$ cat src/rtl/alu_pkg.sv
// alu_pkg: shared constants for the execute-stage ALU.
//   - 4-bit ALU control codes driven to the ALU mux
//   - 2-bit ALUOp values from main control
//   - 11-bit R-type opcode values found in ins[31:21]
package alu_pkg;

    // ALU control codes
    localparam logic [3:0] ALU_AND   = 4'b0000;
    localparam logic [3:0] ALU_ORR   = 4'b0001;
    localparam logic [3:0] ALU_ADD   = 4'b0010;
    localparam logic [3:0] ALU_LSL   = 4'b0011;
    localparam logic [3:0] ALU_LSR   = 4'b0100;
    localparam logic [3:0] ALU_SUB   = 4'b0110;
    localparam logic [3:0] ALU_PASSB = 4'b0111;
    localparam logic [3:0] ALU_NOR   = 4'b1100;

    // ALUOp from main control
    localparam logic [1:0] ALUOP_MEM  = 2'b00;  // loads/stores: address add
    localparam logic [1:0] ALUOP_CBZ  = 2'b01;  // compare-and-branch: pass B
    localparam logic [1:0] ALUOP_RTYP = 2'b10;  // decode from opcode field
    localparam logic [1:0] ALUOP_RSV  = 2'b11;  // reserved

    // R-type opcodes, ins[31:21]
    localparam logic [10:0] OPC_ADD = 11'b10001011000;
    localparam logic [10:0] OPC_SUB = 11'b11001011000;
    localparam logic [10:0] OPC_AND = 11'b10001010000;
    localparam logic [10:0] OPC_ORR = 11'b10101010000;
    localparam logic [10:0] OPC_LSL = 11'b11010011011;
    localparam logic [10:0] OPC_LSR = 11'b11010011010;

endpackage

$ cat src/rtl/adder64.sv
// adder64: DATA_W-bit adder with carry-in and carry-out.
// Ports:
//   a, b  : addends
//   cin   : carry-in
//   sum   : a + b + cin modulo 2^DATA_W
//   cout  : carry-out of the top bit
module adder64 #(
    parameter int DATA_W = 64
) (
    input  logic [DATA_W-1:0] a,
    input  logic [DATA_W-1:0] b,
    input  logic              cin,
    output logic [DATA_W-1:0] sum,
    output logic              cout
);

    assign {cout, sum} = {1'b0, a} + {1'b0, b} + {{DATA_W{1'b0}}, cin};

endmodule

$ cat src/rtl/alu_exec_unit.sv
// alu_exec_unit: execute stage of the LEGv8-style pipeline. Decodes ALU
// control, runs the ALU and the branch-target adder, and registers all
// results (acts as the EX/MEM capture point). One cycle latency.
// Optional feature macro: ALU_SHIFT_EN (adds LSL/LSR R-type decode).
// Ports:
//   clk, reset_n        : clock, async active-low reset
//   in_valid            : capture enable for this cycle's inputs
//   ins                 : instruction (opcode ins[31:21], shamt ins[15:10])
//   alu_op, alu_src     : ALUOp and operand-B select from main control
//   data_a, data_b, imm : operands and sign-extended immediate
//   pc                  : instruction PC
//   out_valid           : registered in_valid
//   alu_ctrl, alu_res   : registered control code and ALU result
//   alu_zero, alu_carry : registered ALU flags
//   br_target, br_carry : registered pc + (imm << BR_SHIFT) and its carry
//   illegal_op          : registered flag, decode fell to default
module alu_exec_unit
    import alu_pkg::*;
#(
    parameter int DATA_W   = 64,
    parameter int BR_SHIFT = 2
) (
    input  logic              clk,
    input  logic              reset_n,
    input  logic              in_valid,
    input  logic [31:0]       ins,
    input  logic [1:0]        alu_op,
    input  logic              alu_src,
    input  logic [DATA_W-1:0] data_a,
    input  logic [DATA_W-1:0] data_b,
    input  logic [DATA_W-1:0] imm,
    input  logic [DATA_W-1:0] pc,
    output logic              out_valid,
    output logic [3:0]        alu_ctrl,
    output logic [DATA_W-1:0] alu_res,
    output logic              alu_zero,
    output logic              alu_carry,
    output logic [DATA_W-1:0] br_target,
    output logic              br_carry,
    output logic              illegal_op
);

    logic [10:0] opcode;
    logic [5:0]  shamt;
    assign opcode = ins[31:21];
    assign shamt  = ins[15:10];

    // Fields of ins this block never looks at.
    logic unused_ins;
    assign unused_ins = ^{ins[20:0]};

    // ---------------- decode ----------------
    logic [3:0] ctrl_d;
    logic       ill_d;

    always_comb begin
        ctrl_d = ALU_ADD;
        ill_d  = 1'b0;
        case (alu_op)
            ALUOP_MEM: ctrl_d = ALU_ADD;
            ALUOP_CBZ: ctrl_d = ALU_PASSB;
            ALUOP_RTYP: begin
                case (opcode)
                    OPC_ADD: ctrl_d = ALU_ADD;
                    OPC_SUB: ctrl_d = ALU_SUB;
                    OPC_AND: ctrl_d = ALU_AND;
                    OPC_ORR: ctrl_d = ALU_ORR;
`ifdef ALU_SHIFT_EN
                    OPC_LSL: ctrl_d = ALU_LSL;
                    OPC_LSR: ctrl_d = ALU_LSR;
`endif
                    default: begin
                        ctrl_d = ALU_ADD;
                        ill_d  = 1'b1;
                    end
                endcase
            end
            default: begin
                ctrl_d = ALU_ADD;
                ill_d  = 1'b1;
            end
        endcase
    end

    // ---------------- ALU ----------------
    logic [DATA_W-1:0] op_b;
    assign op_b = alu_src ? imm : data_b;

    // Shared add/sub: SUB is A + ~B + 1, so carry-out = "no borrow".
    logic              is_sub;
    logic [DATA_W-1:0] addsub_b;
    logic [DATA_W-1:0] addsub_sum;
    logic              addsub_cout;
    assign is_sub   = (ctrl_d == ALU_SUB);
    assign addsub_b = is_sub ? ~op_b : op_b;

    adder64 #(.DATA_W(DATA_W)) u_alu_add (
        .a    (data_a),
        .b    (addsub_b),
        .cin  (is_sub),
        .sum  (addsub_sum),
        .cout (addsub_cout)
    );

    logic [DATA_W-1:0] res_d;
    logic              carry_d;

    always_comb begin
        res_d   = '0;
        carry_d = 1'b0;
        case (ctrl_d)
            ALU_AND:   res_d = data_a & op_b;
            ALU_ORR:   res_d = data_a | op_b;
            ALU_ADD, ALU_SUB: begin
                res_d   = addsub_sum;
                carry_d = addsub_cout;
            end
            ALU_PASSB: res_d = op_b;
            ALU_NOR:   res_d = ~(data_a | op_b);
`ifdef ALU_SHIFT_EN
            ALU_LSL:   res_d = data_a << shamt;
            ALU_LSR:   res_d = data_a >> shamt;
`endif
            default:   res_d = '0;
        endcase
    end

    // ---------------- branch target ----------------
    logic [DATA_W-1:0] imm_sh;
    logic [DATA_W-1:0] br_d;
    logic              br_c_d;
    assign imm_sh = imm << BR_SHIFT;

    adder64 #(.DATA_W(DATA_W)) u_br_add (
        .a    (pc),
        .b    (imm_sh),
        .cin  (1'b0),
        .sum  (br_d),
        .cout (br_c_d)
    );

    // ---------------- output registers ----------------
    // out_valid tracks in_valid every cycle; the payload holds when idle.
    always_ff @(posedge clk or negedge reset_n) begin
        if (!reset_n) begin
            out_valid  <= 1'b0;
            alu_ctrl   <= '0;
            alu_res    <= '0;
            alu_zero   <= 1'b0;
            alu_carry  <= 1'b0;
            br_target  <= '0;
            br_carry   <= 1'b0;
            illegal_op <= 1'b0;
        end else begin
            out_valid <= in_valid;
            if (in_valid) begin
                alu_ctrl   <= ctrl_d;
                alu_res    <= res_d;
                alu_zero   <= (res_d == '0);
                alu_carry  <= carry_d;
                br_target  <= br_d;
                br_carry   <= br_c_d;
                illegal_op <= ill_d;
            end
        end
    end

endmodule

$ cat config.mk
export PLATFORM = ihp-sg13g2
export DESIGN_NAME = alu_exec_unit
export DESIGN_NICKNAME = d
export VERILOG_FILES = /design/src/rtl/alu_pkg.sv /design/src/rtl/adder64.sv /design/src/rtl/alu_exec_unit.sv
export SDC_FILE = /design/constraint.sdc
export NUM_CORES = 1
export LEC_CHECK = 0
export ABC_AREA = 1
export BUFFER_PORTS_ARGS = -buffer_cell sg13g2_buf_4
export CELL_PAD_IN_SITES_DETAIL_PLACEMENT = 2
export CELL_PAD_IN_SITES_GLOBAL_PLACEMENT = 2
export CORE_MARGIN = 20
export CORE_UTILIZATION = 30
export CTS_CLUSTER_SIZE = 4
export DETAILED_ROUTE_END_ITERATION = 10
export GPL_ROUTABILITY_DRIVEN = 0
export MAX_ROUTING_LAYER = Metal4
export PLACE_DENSITY_LB_ADDON = 0.1
export SETUP_SLACK_MARGIN = 0.5
export SYNTH_ARGS = -nofsm -noshare
export SYNTH_HDL_FRONTEND = slang
export SYNTH_HIERARCHICAL = 1
export SYNTH_SLANG_ARGS = --single-unit
export TNS_END_PERCENT = 30
$ cat constraint.sdc
create_clock -name clk -period 5.5 [get_ports clk]
set_clock_uncertainty 0.05 [all_clocks]
set_input_delay 1.65 -clock clk [delete_from_list [all_inputs] [get_ports clk]]
set_output_delay 1.65 -clock clk [all_outputs]
set_load 0.005 [all_outputs]
Word level (Yosys, flattened, before mapping)
Cells that the tools add are included.
- register bits after elaboration: 137
- bits of input ports: 294
- output and inout bits: 137
- logic and storage cells: 40
- add/subtract/negate cells: 3
- eq/ne operators: 11
- multiplexer cells: 8
- bitwise operators: 4
- reduce and logical (&&, ||, !) cells: 6
- operators by type and width (cell ; number):
    $pmux W64 S5 ; 1
    $add A64 B64 Y65 ; 2
    $mux W64 ; 2
    $not A64 Y64 ; 2
    $add A65 B1 Y65 ; 1
    $and A64 B64 Y64 ; 1
    $logic_not A64 Y1 ; 1
    $or A64 B64 Y64 ; 1
    $eq A11 B11 Y1 const B ; 4
    $pmux W3 S3 ; 1
    $eq A4 B3 Y1 const B ; 2
    $pmux W3 S2 ; 1
    $eq A4 B1 Y1 const B ; 1
    $eq A4 B2 Y1 const B ; 1
    $eq A4 B4 Y1 const B ; 1
    $logic_not A4 Y1 ; 1
    $reduce_or A2 Y1 ; 2
    $reduce_or A4 Y1 ; 1
    $eq A2 B1 Y1 const B ; 1
    $eq A2 B2 Y1 const B ; 1
    $logic_not A2 Y1 ; 1
    $mux W1 ; 2
    $pmux W1 S2 ; 1

Logic depth before layout (Yosys ltp)
- word-level depth: 9
- depth in mapped cells: 66
- depth with buffers taken out: 64

Cells and area by module
The synthesis kept the hierarchy.
- modules (own cells, without submodules) (module ; times used ; cells each ; area an instance (sq um) ; seq. area each (sq um)):
    alu_exec_unit ; 1 ; 1078 ; 16285.9 ; 6662.5
    adder64 ; 2 ; 649 ; 5726.2 ; 0.0

Least setup slack after synthesis
No wires, ideal clock.
- kind: in2reg
- start: input port ins[29]
- end: register alu_zero
- setup time: 117 ps
- arrival: 5427 ps
- path slack: -94 ps
- stages: 65
- buffers on the path: 4
- cell sequence: buf_4 > inv_2 > buf_2 > and3_1 > nand2_1 > inv_1 > nand2_1 > buf_2 > buf_2 > xnor2_1 > nor2_2 > o21ai_1 > nand2_2 > nand2_2 > nand2_2 > nand2_2 > nand2_2 > nand2_2 > [29 not listed] > nand2_2 > nand2_2 > nand2_2 > nand2_2 > nand2_2 > nand2_2 > nand3_1 > nand2_1 > nor2b_2 > nor2_2 > nand2_1 > nor2_1 > nand2_1 > nor2_2 > nand3_1 > nor2_2 > nand2_2 > nand2_2
- word-level cells in the longest chain between the ends: 9
- elaborated cells on any way between the ends: 17
- RTL lines (what ; RTL line ; RTL):
    start, declared ; alu_exec_unit.sv:26 ; input logic [31:0] ins,
    $eq A11 B11 Y1 ; alu_exec_unit.sv:63 ; case (opcode)
    $pmux W3 S3 (*) ; alu_exec_unit.sv:63 ;
    $pmux W3 S2 (*) ; alu_exec_unit.sv:59 ; case (alu_op)
    $eq A4 B3 Y1 (*) ; alu_exec_unit.sv:94 ; assign is_sub = (ctrl_d == ALU_SUB);
    $mux W64 (*) ; alu_exec_unit.sv:95 ; assign addsub_b = is_sub ? ~op_b : op_b;
    net addsub_b[0] ; alu_exec_unit.sv:91 ; logic [DATA_W-1:0] addsub_b;
    $add A64 B64 Y65 (*) ; adder64.sv:17 ; assign {cout, sum} = {1'b0, a} + {1'b0, b} + {{DATA_W{1'b0}}, cin};
    $add A65 B1 Y65 (*) ; adder64.sv:17 ;
    net addsub_sum[62] ; alu_exec_unit.sv:92 ; logic [DATA_W-1:0] addsub_sum;
    $pmux W64 S5 (*) ; alu_exec_unit.sv:111 ; case (ctrl_d)
    $logic_not A64 Y1 (*) ; alu_exec_unit.sv:159 ; alu_zero <= (res_d == '0);
    end signal, assigned ; alu_exec_unit.sv:159 ;
    end, declared ; alu_exec_unit.sv:36 ; output logic alu_zero,
The timed path passes the listed nets; every way through them passes the cells marked *.
A chain may end at the register's enable or synchronous reset.

Final worst setup path
- start: input port ins[28]
- end: register alu_zero
Same word-level chain as after synthesis.

==> impl_metrics.py <==
metrics = {
    "routing": {
        "vias": 18200,
        "drc": 0,
        "drt-vias-per-instance": 5.55,
        "ant_nets": 0,
        "firstDrtPassIters": 5,
        "wl_per_cell_um": 33.3,
        "first_iter_violations": 730,
        "routed_wirelength_mm": 109,
    },
    "die": {
        "die_w_um": 344,
        "core.rowCount": 79,
        "num_io_pins": 431,
        "die_area_um2": 118000,
        "core_area_um2": 90700,
        "die_h_um": 344,
        "initial_core_util_pct": 30.6,
        "tap_cells": 0,
    },
    "critical_path": {
        "crit_fanout": 6,
        "cp-start-kind": "input pin",
        "crit_path_top_delay_cell": "o21ai_1",
        "cp-end-kind": "register",
        "worstPathArrival_ns": 6.33,
        "cp_slowest_stage_delay_ns": 0.18,
        "crit_top_cell": "nand2_2",
        "worstSetupPathType": "in2reg",
        "cp_data_required_time_ns": 5.65,
    },
    "global_route": {
        "first_global_vias": 19700,
        "track_usage_pct": 15.7,
        "grt-ovfl-total": 0,
        "grt_pass1_wl_mm": 152,
        "antenna_found_initial": 0,
        "grt_start_max_net_pins": 17,
    },
    "sta": {
        "period_needed_ns": 6.18,
        "tns_ns": -3.15,
        "fmax_ghz": 0.162,
        "worst_slew_pin_slew_ns": 0.431,
        "finalCritPeriodShare_pct": 112,
        "hold_slack_ns": 0.254,
        "drv_fanout": 1,
        "hold_viol_final": 0,
        "max_slew_margin_pct": 82.8,
        "setup_viol": 17,
        "rsz0062_at_grt": "true",
        "drv_slew": 0,
        "setup_slack_ns": -0.684,
    },
    "synth": {
        "yosysTopAreaCell": "dfrbpq_1",
        "synth_ff_type": "dfrbpq_1",
        "syn_avg_cell_area_um2": 11.7,
        "syn_inst": 2376,
        "synth_cell_types": 34,
        "seq_area_frac_synth_pct": 24.0,
        "yosysTopAreaCellShare_pct": 24.0,
        "yosysWarnings": 5,
        "netlist_top_cells_area": "dfrbpq_1 (24%), nand2_1 (12%), mux2_1 (8.4%)",
        "synth_area_um2": 27700,
        "ys_ff_latch": 136,
    },
    "layout": {
        "layout_commonest_cell": "buf_1",
        "n_antenna_cell": 0,
        "synthToLayoutAreaGrowth_pct": 43.6,
        "drive_gt1_share_pct": 26.6,
        "fillers": 6443,
        "final_cell_area_um2": 39800,
        "layout_common_cells": "buf_1 (415), buf_4 (411), nand2_1 (405)",
        "final_cells": 3285,
        "nets": 3573,
    },
    "cts": {
        "cts.htree.levels": 5,
        "clkTransAtPathRegs_ns": 0.03,
        "clock_path_buffers": 3,
        "insertion_delay_ns": 0.31,
        "clockRootBuffer": "buf_16",
        "cts-hold-fix-buffers": 0,
        "cts_made_buffers": 49,
        "cts_tree": "done",
        "cts_sinks": 136,
    },
    "place": {
        "place_area_um2": 35300,
        "dp_hpwl_mm": 86.0,
        "placed_cells": 3047,
        "port_buffers": 408,
    },
    "power_and_ir_drop": {
        "power-per-cell-area_nw_per_um2": 129,
        "comb_power_share_pct": 31.7,
        "internal-power_w": 0.00373,
        "pwr-share-clk_pct": 35.2,
        "ir_drop_v": 0.00348,
        "cellLeakagePower_nw": 3370,
        "power.switching_w": 0.00138,
        "seqPwrFrac_pct": 33.1,
        "sw_frac_of_total_pct": 27.0,
        "totalPowerFinal_w": 0.00512,
    },
    "status": {
        "violations": "fanout limit, setup timing",
        "outcome": "finished with violations",
    },
    "job": {
        "timing.max_cap.violations": 0,
    },
    "worst_hold_path": {
        "hold_class": "reg2reg",
    },
}
## cell usage after synthesis, types with 8 or more instances
master	number
nand2_1	450
nor2_1	314
inv_1	233
a21oi_1	198
nand2_2	189
dfrbpq_1	136
mux2_1	128
xnor2_1	120
nor2b_1	110
o21ai_1	79
nand2b_1	73
xor2_1	70
nand3_1	61
nor2_2	32
buf_1	25
nor3_1	25
and2_1	21
buf_2	17
or2_1	16
buf_8	15
or2_2	14
buf_4	11
a221oi_1	8
## layout make-up
class,count,area (um2),share of cell area [%]
multi-input combinational,1931,19200,48.1
timing repair buffer,915,10300,25.9
sequential,136,6660,16.7
clock buffer,49,2220,5.58
inverter,240,1390,3.49
clock inverter,8,43.5,0.109
tie,6,43.5,0.109
## stage by stage
step | util (%) | worst slack (ns)
4_1_cts | 42.4 | -0.0107
2_1_floorplan | - | 0.167
6_report | 43.9 | -0.684
3_5_place_dp | 38.9 | -0.486
3_3_place_gp | 38.9 | -0.324
5_1_grt | 43.9 | -0.987
## power by group through the flow
| stage | logic, W | registers [W] | clock network, W |
|---|---|---|---|
| finish | 0.00162 | 0.00169 | 0.00180 |
| global placement | 0.00142 | 0.00170 | 0 |
| global route | 0.00177 | 0.00171 | 0.00187 |
| detailed placement | 0.00146 | 0.00170 | 0 |
| CTS | 0.00150 | 0.00170 | 0.00181 |
| floorplan | 0.000722 | 0.00168 | 0 |
## critical path, delay by kind of cell
| family | cells | cell delay, ns |
|---|---|---|
| compound gates | 1 | 0.18 |
| xor+xnor | 2 | 0.26 |
| buf+inv | 25 | 1.85 |
| simple gates | 36 | 2.41 |
## path summary, 6_finish.rpt
check / cells after the start / to / startpoint / slack, ns
worst max-delay path: 64 / alu_zero / ins[28] / -0.68
worst min-delay path: 2 / alu_res[45] / alu_res[45] / 0.25
worst max register to register: 2 / alu_carry / alu_carry / 4.97
worst min register to register: 2 / alu_res[45] / alu_res[45] / 0.25
max in group asynchronous: 5 / alu_zero / reset_n / 2.87
min in group asynchronous: 1 / br_target[53] / reset_n / 1.52
## state kept, by name, summed over array words and instances, names as in the netlist
register,count
alu_ctrl,3
alu_res,64
br_carry,1
alu_carry,1
br_target,64
illegal_op,1
out_valid,1
alu_zero,1
## per-layer routing
layer / wire (um) / global-route usage (%) / vias to the layer above
Metal5: 0 / - / -
Metal4: 3460 / 0.380 / 0
Metal3: 46300 / 18.1 / 340
Metal2: 59600 / 28.0 / 8526
Metal1: - / - / 9364
## repair_timing
action	CTS	global route
setup endpoints to repair	20	66
resized for setup	22	156
setup buffers	108	73
cloned	0	0
hold endpoints to repair	0	0
pin swaps	14	32
## kinds of logic (layout without fill, tap and decap cells)
group | after synthesis | after routing | share of synthesized area [%]
xor gates and xnor gates | 190 | 190 | 9.94
DFF | 136 | 136 | 24.0
other | 1 | 6 | 0.0262
AOI/OAI and AO/OA | 293 | 293 | 9.83
buffers and inverters | 308 | 1212 | 7.91
and+or+nand+nor | 1320 | 1320 | 39.9
muxes | 128 | 128 | 8.37
Note: power is estimated with default switching activity, not from simulation.
